**config.mk**
```make
export PLATFORM = asap7
export DESIGN_NAME = lz4_buf_rd_arbiter
export DESIGN_NICKNAME = d
export VERILOG_FILES = /design/src/rtl/lz4_buf_rd_arbiter.sv
export SDC_FILE = /design/constraint.sdc
export NUM_CORES = 1
export LEC_CHECK = 0
export ABC_AREA = 1
export ABC_CLOCK_PERIOD_IN_PS = 540
export BUFFER_PORTS_ARGS = -buffer_cell BUFx2_ASAP7_75t_R
export CORE_MARGIN = 1.2
export CORE_UTILIZATION = 58
export CORNER = BC
export CTS_BUF_LIST = BUFx2_ASAP7_75t_R
export CTS_CLUSTER_DIAMETER = 10
export DETAILED_ROUTE_END_ITERATION = 6
export PLACE_DENSITY = 0.89
export SYNTH_ARGS = -nofsm -noshare
export SYNTH_HDL_FRONTEND = slang
export SYNTH_SLANG_ARGS = --single-unit
export TNS_END_PERCENT = 1
```
**constraint.sdc**
```tcl
# times in ps, capacitances in fF
create_clock -name clk -period 540 [get_ports clk]
set_clock_uncertainty 10 [all_clocks]
set_input_delay 27 -clock clk [delete_from_list [all_inputs] [get_ports clk]]
set_output_delay 27 -clock clk [all_outputs]
set_load 1 [all_outputs]
```
**src/rtl/lz4_buf_rd_arbiter.sv**
```systemverilog
// Round-robin arbiter for the single read port of the LZ4 sliding-window buffer.
// Only one transaction is in flight; the pointer is held until read data returns.
module lz4_buf_rd_arbiter #(
  parameter int TIMEOUT = 8,
  parameter int PTR_W   = 16
) (
  input  logic             clk,
  input  logic             rstN,
  input  logic             req0,
  input  logic [PTR_W-1:0] ptr0,
  output logic             gnt0,
  output logic [31:0]      data0,
  output logic             dvalid0,
  input  logic             req1,
  input  logic [PTR_W-1:0] ptr1,
  output logic             gnt1,
  output logic [31:0]      data1,
  output logic             dvalid1,
  output logic             abort,
  output logic             abort_id,
  output logic             timeout_err,
  input  logic             buf_unable,
  output logic             buf_rdreq,
  output logic [PTR_W-1:0] buf_rdpointer,
  input  logic [31:0]      buf_odata,
  input  logic             buf_ovalid
);

  localparam int TMO_W = $clog2(TIMEOUT) + 1;

  typedef enum logic [1:0] {S_IDLE, S_ISSUE, S_WAIT} state_t;

  state_t             r_state, w_state;
  logic               r_owner, w_owner;
  logic               r_rr_last, w_rr_last;
  logic               r_rdreq, w_rdreq;
  logic [PTR_W-1:0]   r_rdptr, w_rdptr;
  logic               r_gnt0, w_gnt0, r_gnt1, w_gnt1;
  logic               r_dv0, w_dv0, r_dv1, w_dv1;
  logic [31:0]        r_d0, w_d0, r_d1, w_d1;
  logic               r_abort, w_abort;
  logic               r_abort_id, w_abort_id;
  logic               r_terr, w_terr;
  logic [TMO_W-1:0]   r_tmo, w_tmo;
  logic               w_win;

  always_ff @(posedge clk) begin
    if (!rstN) begin
      r_state    <= S_IDLE;
      r_owner    <= 1'b0;
      r_rr_last  <= 1'b1;
      r_rdreq    <= 1'b0;
      r_rdptr    <= '0;
      r_gnt0     <= 1'b0;
      r_gnt1     <= 1'b0;
      r_dv0      <= 1'b0;
      r_dv1      <= 1'b0;
      r_d0       <= '0;
      r_d1       <= '0;
      r_abort    <= 1'b0;
      r_abort_id <= 1'b0;
      r_terr     <= 1'b0;
      r_tmo      <= '0;
    end else begin
      r_state    <= w_state;
      r_owner    <= w_owner;
      r_rr_last  <= w_rr_last;
      r_rdreq    <= w_rdreq;
      r_rdptr    <= w_rdptr;
      r_gnt0     <= w_gnt0;
      r_gnt1     <= w_gnt1;
      r_dv0      <= w_dv0;
      r_dv1      <= w_dv1;
      r_d0       <= w_d0;
      r_d1       <= w_d1;
      r_abort    <= w_abort;
      r_abort_id <= w_abort_id;
      r_terr     <= w_terr;
      r_tmo      <= w_tmo;
    end
  end

  // Outputs are registered, so every value here appears one cycle later.
  always_comb begin
    w_state    = r_state;
    w_owner    = r_owner;
    w_rr_last  = r_rr_last;
    w_rdreq    = 1'b0;
    w_rdptr    = r_rdptr;
    w_gnt0     = 1'b0;
    w_gnt1     = 1'b0;
    w_dv0      = 1'b0;
    w_dv1      = 1'b0;
    w_d0       = r_d0;
    w_d1       = r_d1;
    w_abort    = 1'b0;
    w_abort_id = r_abort_id;
    w_terr     = r_terr;
    w_tmo      = r_tmo;
    w_win      = (req0 & req1) ? ~r_rr_last : req1;
    case (r_state)
      S_IDLE: begin
        w_rdptr = '0;
        if (!buf_unable && (req0 | req1)) begin
          w_owner = w_win;
          w_rdptr = w_win ? ptr1 : ptr0;
          w_gnt0  = ~w_win;
          w_gnt1  = w_win;
          w_rdreq = 1'b1;
          w_tmo   = '0;
          w_state = S_ISSUE;
        end
      end
      S_ISSUE: begin
        w_rr_last = r_owner;
        w_tmo     = r_tmo + 1'b1;
        w_state   = S_WAIT;
      end
      S_WAIT: begin
        w_tmo = r_tmo + 1'b1;
        // Returned data beats a simultaneous clear, which beats the timeout.
        if (buf_ovalid) begin
          if (r_owner) begin
            w_d1  = buf_odata;
            w_dv1 = 1'b1;
          end else begin
            w_d0  = buf_odata;
            w_dv0 = 1'b1;
          end
          w_rdptr = '0;
          w_state = S_IDLE;
        end else if (buf_unable) begin
          w_abort    = 1'b1;
          w_abort_id = r_owner;
          w_rdptr    = '0;
          w_state    = S_IDLE;
        end else if (r_tmo == TMO_W'(TIMEOUT - 1)) begin
          w_abort    = 1'b1;
          w_abort_id = r_owner;
          w_terr     = 1'b1;
          w_rdptr    = '0;
          w_state    = S_IDLE;
        end
      end
      default: w_state = S_IDLE;
    endcase
  end

  assign gnt0          = r_gnt0;
  assign gnt1          = r_gnt1;
  assign data0         = r_d0;
  assign data1         = r_d1;
  assign dvalid0       = r_dv0;
  assign dvalid1       = r_dv1;
  assign abort         = r_abort;
  assign abort_id      = r_abort_id;
  assign timeout_err   = r_terr;
  assign buf_rdreq     = r_rdreq;
  assign buf_rdpointer = r_rdptr;

endmodule

```
==> run metrics, run 1 <==
Startpoint Class flop; Clock Latency Late Sink ~50 ps; global placement routability congestion between 0.5 and 0.6; Post-layout nets about 820; H-tree levels 3; setup bufs post-CTS 0; Initial Utilization 0.595; residual overflow from global routing 0; Worst-Margin Slew between 200 and 300 ps; Final Cell Area ~87 µm²; Final period util 0.551; number of synthesized register bits between 90 and 100; first-pass GRT wire length between 2000 and 2500 µm; CTS buffer count 9; peak supply drop 2.47 mV; Net Count, Synth 576; Mapped Cells a little over 500; 1st-iter DRT viols 100; Internal between 0.3 and 0.4 mW; DP Area 77.9 µm²; Clock power frac 0.251; post-synthesis sequential area ratio 0.420; CTS tree done; area grow syn2layout 30.8%; sequential power share 0.550; total I/O pin count between 150 and 200; vias in the first global route 5256; most frequent cells after synthesis 99 x INVx1, 96 x DFFHQNx1, 65 x NOR2x1, 57 x AOI21x1, 50 x OAI21x1; Buffers on Ports 157; Slew headroom 0.111; Gate power share 0.199; min cycle time layout roughly 300 ps; clock sink count 96; All-Layer GR Usage 0.105; adder-cell share of the synthesized area 0; root buf cell BUFx2; FP Rows 39; CTS max path bufs 2; pwr dens approximately 6000 mW/mm²; DRT antenna net count 0; Synth Cell Area 66.6 µm²; CTS clock-pin slew for the worst setup and hold paths ~38 ps; worst setup margin 243 ps; Antenna diodes 0; CP Data Arrival Time roughly 330 ps; static leakage power roughly 47 nW; Most used DFF post-synth DFFHQNx1; CORE AREA about 110 µm²; endpoints failing hold 0; share of cells above drive strength 1 0.406; top-count cell post-synth INVx1; pre-CTS setup slack 267 ps; Syn. warnings 1; count of different cell masters after synthesis 22; Post-DP HPWL a little under 1000 µm; DRC 0; Synth top area share 0.420; critical path capture point type flop; final max-slew violation count 0; via count about 5100; asr flop ratio synth 0; Simple-Gate Fraction of Synth Area 0.189; RSZ-0062 raised after global routing false; Via density just over 6; Area contributors post-synth DFFHQNx1 42%, AOI21x1 10%, OAI21x1 8.8%; Die Ht approximately 13 µm; Max Fclk 3360 MHz; Worst Hold Class in2reg; die footprint 172 µm²; largest net degree at the start of global routing 66; Crit Path Max Fanout between 60 and 70; Switch Pwr roughly 0.16 mW; switching share of total power 0.306; Avg Cell Area, Syn roughly 0.13 µm²; max-cap violations 0; CP required 570 ps; aggregate routed wire length roughly 1500 µm; Final Setup Violations 0; Synth area leader DFFHQNx1; largest family of logic cells by synthesized area compound AO/OA/AOI/OAI gates; Compound-Gate Fraction of Synth Area 0.284; status completed; XOR/XNOR Fraction of Synth Area 0; DRT Pass-1 Iters 3; Fin Setup TNS 0 ps; CP Class reg2reg; Die X between 10 and 15 µm; drt wl/cell 1.75 µm
==> sequential cells by signal (all words and copies together) (netlist names) <==
signal and flops:
dvalid1 1, r_owner 1, r_state 2, gnt1 1, data1 32, abort 1, gnt0 1, r_tmo 4
dvalid0 1, abort_id 1, buf_rdreq 1, timeout_err 1, r_rr_last 1, buf_rdpointer 16, data0 32
==> area by class of cell <==
class,instances,area [µm²]
Clock buffer,9,0.656
Timing Repair Buffer,266,19.6
Sequential cell,96,28.0
Fill cell,460,24.8
Multi-Input combinational cell,279,31.6
Tap cell,78,2.27
Inverter,101,4.48
Clock inverter,7,0.583
==> worst max-delay path: stages (launching register included) <==
cell,delay (ps)
DFFHQNx1,58
INVx2,18
OR4x2,111
AOI21x1,30
OA21x2,20
==> power groups by stage <==
| stage | sequential (mW) | combinational, mW | clock [mW] |
|---|---|---|---|
| 2_1_floorplan | 0.293 | 0.0562 | 0 |
| 3_5_place_dp | 0.293 | 0.0835 | 0 |
| 5_1_grt | 0.284 | 0.107 | 0.137 |
| 4_1_cts | 0.283 | 0.101 | 0.130 |
| 3_3_place_gp | 0.293 | 0.0823 | 0 |
| 6_report | 0.283 | 0.102 | 0.129 |
==> metrics by stage <==
step | hold WS, ps | power, mW | util | std cells
floorplan | 17.6 | 0.349 | - | 506
global placement | 26.1 | 0.376 | 0.696 | 713
detailed placement | 26.2 | 0.377 | 0.696 | 713
CTS | 1.64 | 0.513 | 0.776 | 835
global route | 0.667 | 0.528 | 0.778 | 836
finish | 3.19 | 0.515 | 0.778 | 836
==> final timing paths <==
check                from   endpoint  slack [ps]  depth (start not counted)
max            r_state[0]   data0[0]         243                          4
min reg2reg     data1[28]  data1[28]          27                          1
max reg2reg    r_state[0]   data0[0]         243                          4
min          buf_odata[9]   data1[9]           3                          5
==> routing by layer <==
metal	routed length, µm	share of wire	global-route usage	up-vias
M1	-	-	-	2073
M2	500	0.34	0.202	2607
M3	738	0.51	0.223	323
M4	138	0.095	0.0389	110
M5	82	0.056	0.0440	0
M6	0	0	0	0
M7	0	0	0	-
==> placed cells by master, fill, tap and decap left out, types with 6 or more instances in the layout <==
| cell | Yosys | layout |
|---|---|---|
| AND2x2 | 7 | 7 |
| NOR2x1 | 65 | 65 |
| AOI211x1 | 32 | 32 |
| INVx1 | 99 | 99 |
| OAI21x1 | 50 | 50 |
| BUFx2 | 13 | 272 |
| DFFHQNx1 | 96 | 96 |
| AOI21x1 | 57 | 57 |
| NAND2x1 | 40 | 40 |
| AO21x1 | 6 | 6 |
| NOR2x2 | 10 | 10 |
==> kinds of logic after synthesis <==
| kind of cell | after synthesis |
|---|---|
| AO/OA/AOI/OAI | 148 |
| buffers and inverters | 131 |
| AND/OR/NAND/NOR | 131 |
| flip-flops | 96 |
==> what timing repair did <==
item	CTS	global route
resized for setup	0	0
endpoints found under the setup margin	0	0
endpoints found under the hold margin	82	0
hold buffers	106	0
Power figures use the tool's default switching activity.
==> run 2, diff against run 1 <==
ABC_CLOCK_PERIOD_IN_PS = 310   (was 540)
CORE_UTILIZATION = 54   (was 58)
PLACE_DENSITY = 0.83   (was 0.89)
clock period = 310 ps   (was 540 ps; I/O delays follow)
==> run metrics, run 2 (same netlist as run 1, synthesis figures left out) <==
drt wl/cell between 1.5 and 2 µm; CTS max path bufs 2; CTS Hold Bufs 151; root buf cell BUFx2; filler instances a little over 500; die footprint ~180 µm²; CTS buffer count 9; critical path capture point type flop; total I/O pin count 158; CP required 348 ps; All-Layer GR Usage 0.111; pwr dens 9730 mW/mm²; CP Class reg2reg; Clock Latency Late Sink 51 ps; endpoints failing hold 0; 1st-iter DRT viols 100; DP Area between 70 and 80 µm²; Antenna diodes 0; CP Data Arrival Time 283 ps; peak supply drop approximately 5.2 mV; Post-DP HPWL 1030 µm; Buffers on Ports roughly 160; largest net degree at the start of global routing 53; highest-count cells in the layout ignoring fill and taps 364 x BUFx2, 99 x INVx1, 96 x DFFHQNx1, 65 x NOR2x1, 57 x AOI21x1; DRT Pass-1 Iters 4; FP Rows 40; Final period util 0.790; DRT antenna net count 0; static leakage power 52.8 nW; Worst Path Buf+Inv 3; cell depth of the worst setup path 6; Slew headroom 0.446; worst reg2reg path depth 6; clock sink count 96; DRC 0; Initial Utilization 0.560; Hold Crit Depth 4; min cycle time layout 245 ps; CTS clock-pin slew for the worst setup and hold paths about 33 ps; Final Cell Area approximately 94 µm²; Final Setup Violations 0; Max Fclk 4080 MHz; Post-layout nets just over 900; aggregate routed wire length between 1500 and 2000 µm; Fin Setup TNS 0 ps; RSZ-0062 raised after global routing false; Via density 6.04; Slowest Stage Delay on Critical Path between 60 and 70 ps; status completed; CORE AREA ~120 µm²; final core occ 0.793; Post-CTS Resized 0; Die X between 10 and 15 µm; Worst Hold Class in2reg; Crit Path Max Fanout 20; CTS tree done; first-pass GRT wire length about 2600 µm; crit path cell chain INVx2, OR4x2, BUFx3, OAI21x1, BUFx2, AOI21x1; H-tree levels 3; global placement routability congestion 0.539; Crit path max-delay family buffers and inverters; worst hold slack approximately 0.11 ps; vias in the first global route roughly 5500; Die Ht 13.5 µm; Worst-Margin Slew between 150 and 200 ps; residual overflow from global routing 0; CP max stage cell OR4x2; final max-slew violation count 0; max-cap violations 0; setup bufs post-CTS 0; most common cell after layout, fill and taps aside BUFx2; share of cells above drive strength 1 0.474; area grow syn2layout 41.6%; via count 5658; Startpoint Class flop
-- run 2: final cells by class --
cell class	count	area [µm²]	share of cell area
Multi-Input combinational cell	279	31.6	0.335
Timing Repair Buffer	364	26.8	0.284
Inverter	101	4.48	0.0474
Clock buffer	10	0.729	0.00773
Clock inverter	6	0.452	0.00479
Tap cell	80	2.33	0.0247
Sequential cell	96	28.0	0.297
-- run 2: worst reg2reg max path: cells and delay by family (launching register included) --
kind | cells | stage delay [ps]
compound gates | 2 | 27
flops | 1 | 57
simple gates | 1 | 63
buf+inv | 3 | 87
-- run 2: path summary, 6_finish.rpt --
path,start,slack [ps],to
worst max-delay path,r_state[0],65,data0[19]
worst min-delay path,rstN,0.1,data1[31]
worst max register to register,r_state[0],65,data0[19]
worst min register to register,data0[8],27,data0[8]
-- run 2: where the power goes --
group	total, mW	internal [mW]	leakage, nW	switching, mW
combinational	0.205	0.101	36.3	0.105
clock	0.220	0.0547	0.745	0.165
sequential	0.493	0.484	15.7	0.00862
total	0.918	0.640	52.8	0.278
-- run 2: routing by layer --
layer / GRT usage / up-vias / wire, µm / part of all wire
M7: 0 / - / 0 / 0
M6: 0 / 0 / 0 / 0
M5: 0.0479 / 0 / 106 / 0.062
M4: 0.0398 / 121 / 147 / 0.086
M3: 0.244 / 351 / 901 / 0.53
M2: 0.210 / 2917 / 547 / 0.32
M1: - / 2269 / - / -
-- run 2: stage by stage --
stage / total power [mW] / cells / worst slack [ps]
after floorplan: 0.607 / 506 / 122
final: 0.918 / 936 / 65.1
after global routing: 0.941 / 936 / 64.3
after global placement: 0.654 / 723 / 85.8
after CTS: 0.897 / 890 / 75.4
after detailed placement: 0.656 / 723 / 84.1
==> run 3, diff against run 2 <==
ABC_CLOCK_PERIOD_IN_PS = 220   (was 310)
CORE_UTILIZATION = 49   (was 54)
PLACE_DENSITY = 0.8   (was 0.83)
clock period = 220 ps   (was 310 ps; I/O delays follow)
==> run metrics, run 3 (same netlist as run 1, synthesis figures left out) <==
crit path cell chain OR4x2, BUFx6f, OAI21x1, BUFx2, AOI21x1, BUFx2; CORE AREA ~130 µm²; Slowest Stage Delay on Critical Path approximately 63 ps; root buf cell BUFx2; area grow syn2layout 48.8%; first-pass GRT wire length around 2600 µm; CP required around 260 ps; Slew headroom 0.602; global placement routability congestion between 0.5 and 0.6; Startpoint Class flop; most common cell after layout, fill and taps aside BUFx2; Clock Latency Late Sink 50 ps; Final Setup Violations 0; CP max stage cell DFFHQNx1; die footprint 198 µm²; final max-slew violation count 0; via count 6011; CP Class reg2reg; highest-count cells in the layout ignoring fill and taps 415 x BUFx2, 99 x INVx1, 96 x DFFHQNx1, 65 x NOR2x1, 57 x AOI21x1; CTS max path bufs 2; CTS tree done; Max Fclk approximately 4600 MHz; Post-Place Cells approximately 740; Fin Setup TNS 0 ps; total I/O pin count 158; worst reg2reg path depth 6; Worst Hold Class in2reg; Die X about 14 µm; Die Ht 14.1 µm; status completed; most used cell, CP BUFx2; CTS clock-pin slew for the worst setup and hold paths 32 ps; share of cells above drive strength 1 0.509; static leakage power roughly 57 nW; Post-DP HPWL ~1100 µm; Post-Layout Cell Count 1000; critical path capture point type flop; residual overflow from global routing 0; Post-layout nets approximately 980; All-Layer GR Usage 0.102; pre-CTS setup slack 23.7 ps; Worst-Margin Slew ~130 ps; max-cap violations 0; DRT antenna net count 0; 1st-iter DRT viols 89; Hold Crit Depth 3; CP Data Arrival Time roughly 260 ps; Via density approximately 6.0; pwr dens approximately 13000 mW/mm²; peak supply drop ~5.5 mV; Antenna diodes 0; CTS buffer count 9; CTS Hold Bufs ~150; Post-CTS Resized 0; Final period util 0.983; worst setup margin 3.72 ps; Buffers on Ports around 160; clock sink count 96; endpoints failing hold 0; largest net degree at the start of global routing 53; setup bufs post-CTS 0; min cycle time layout 216 ps; drt wl/cell 1.83 µm; DRT Pass-1 Iters 4; filler instances 541; aggregate routed wire length 1830 µm; Initial Utilization 0.506; RSZ-0062 raised after global routing false; H-tree levels 3; DRC 0; FP Rows 42; vias in the first global route approximately 5600; Crit Path Max Fanout 13
-- run 3: cell type report --
cell class	count	area, µm²	share of cell area
Tap cell	84	2.45	0.0247
Multi-Input combinational cell	279	31.6	0.318
Timing Repair Buffer	424	31.5	0.318
Clock inverter	7	0.481	0.00485
Sequential cell	96	28.0	0.282
Inverter	101	4.48	0.0451
Clock buffer	9	0.656	0.00662
-- run 3: worst paths after layout --
check,startpoint,endpoint,slack (ps)
setup / recovery,r_state[1],data1[30],4
hold / removal,rstN,data0[26],2
setup reg to reg,r_state[1],data1[30],4
hold reg to reg,data0[21],data0[21],27
-- run 3: per-stage QoR --
step / instance area, µm² / utilization / hold slack [ps] / total power, mW
2_1_floorplan: 66.6 / - / 1.55 / 0.856
3_3_place_gp: 79.9 / 0.607 / 19.3 / 0.926
3_5_place_dp: 79.9 / 0.607 / 19.7 / 0.928
4_1_cts: 92.0 / 0.699 / -35.4 / 1.25
5_1_grt: 99.2 / 0.753 / -0.0407 / 1.33
6_report: 99.2 / 0.753 / 1.88 / 1.30
-- run 3: critical path, delay by kind of cell, from the launching register on --
kind / cells / cell delay [ps]
AOI/OAI and AO/OA: 2 / 18
and+or+nand+nor: 1 / 59
buffers and inverters: 3 / 59
DFF: 1 / 63
-- run 3: power by group --
part,internal (mW),switching (mW),total (mW)
Combinational,0.154,0.153,0.307
Clock,0.0713,0.228,0.299
Sequential,0.683,0.0115,0.694
-- run 3: layer usage --
metal | share of wire | routed length [µm] | vias up | GRT usage
M5 | 0.062 | 113 | 0 | 0.0413
M4 | 0.10 | 184 | 118 | 0.0385
M6 | 0 | 0 | 0 | 0
M7 | 0 | 0 | - | 0
M2 | 0.30 | 547 | 3137 | 0.195
M1 | - | - | 2389 | -
M3 | 0.54 | 981 | 367 | 0.223
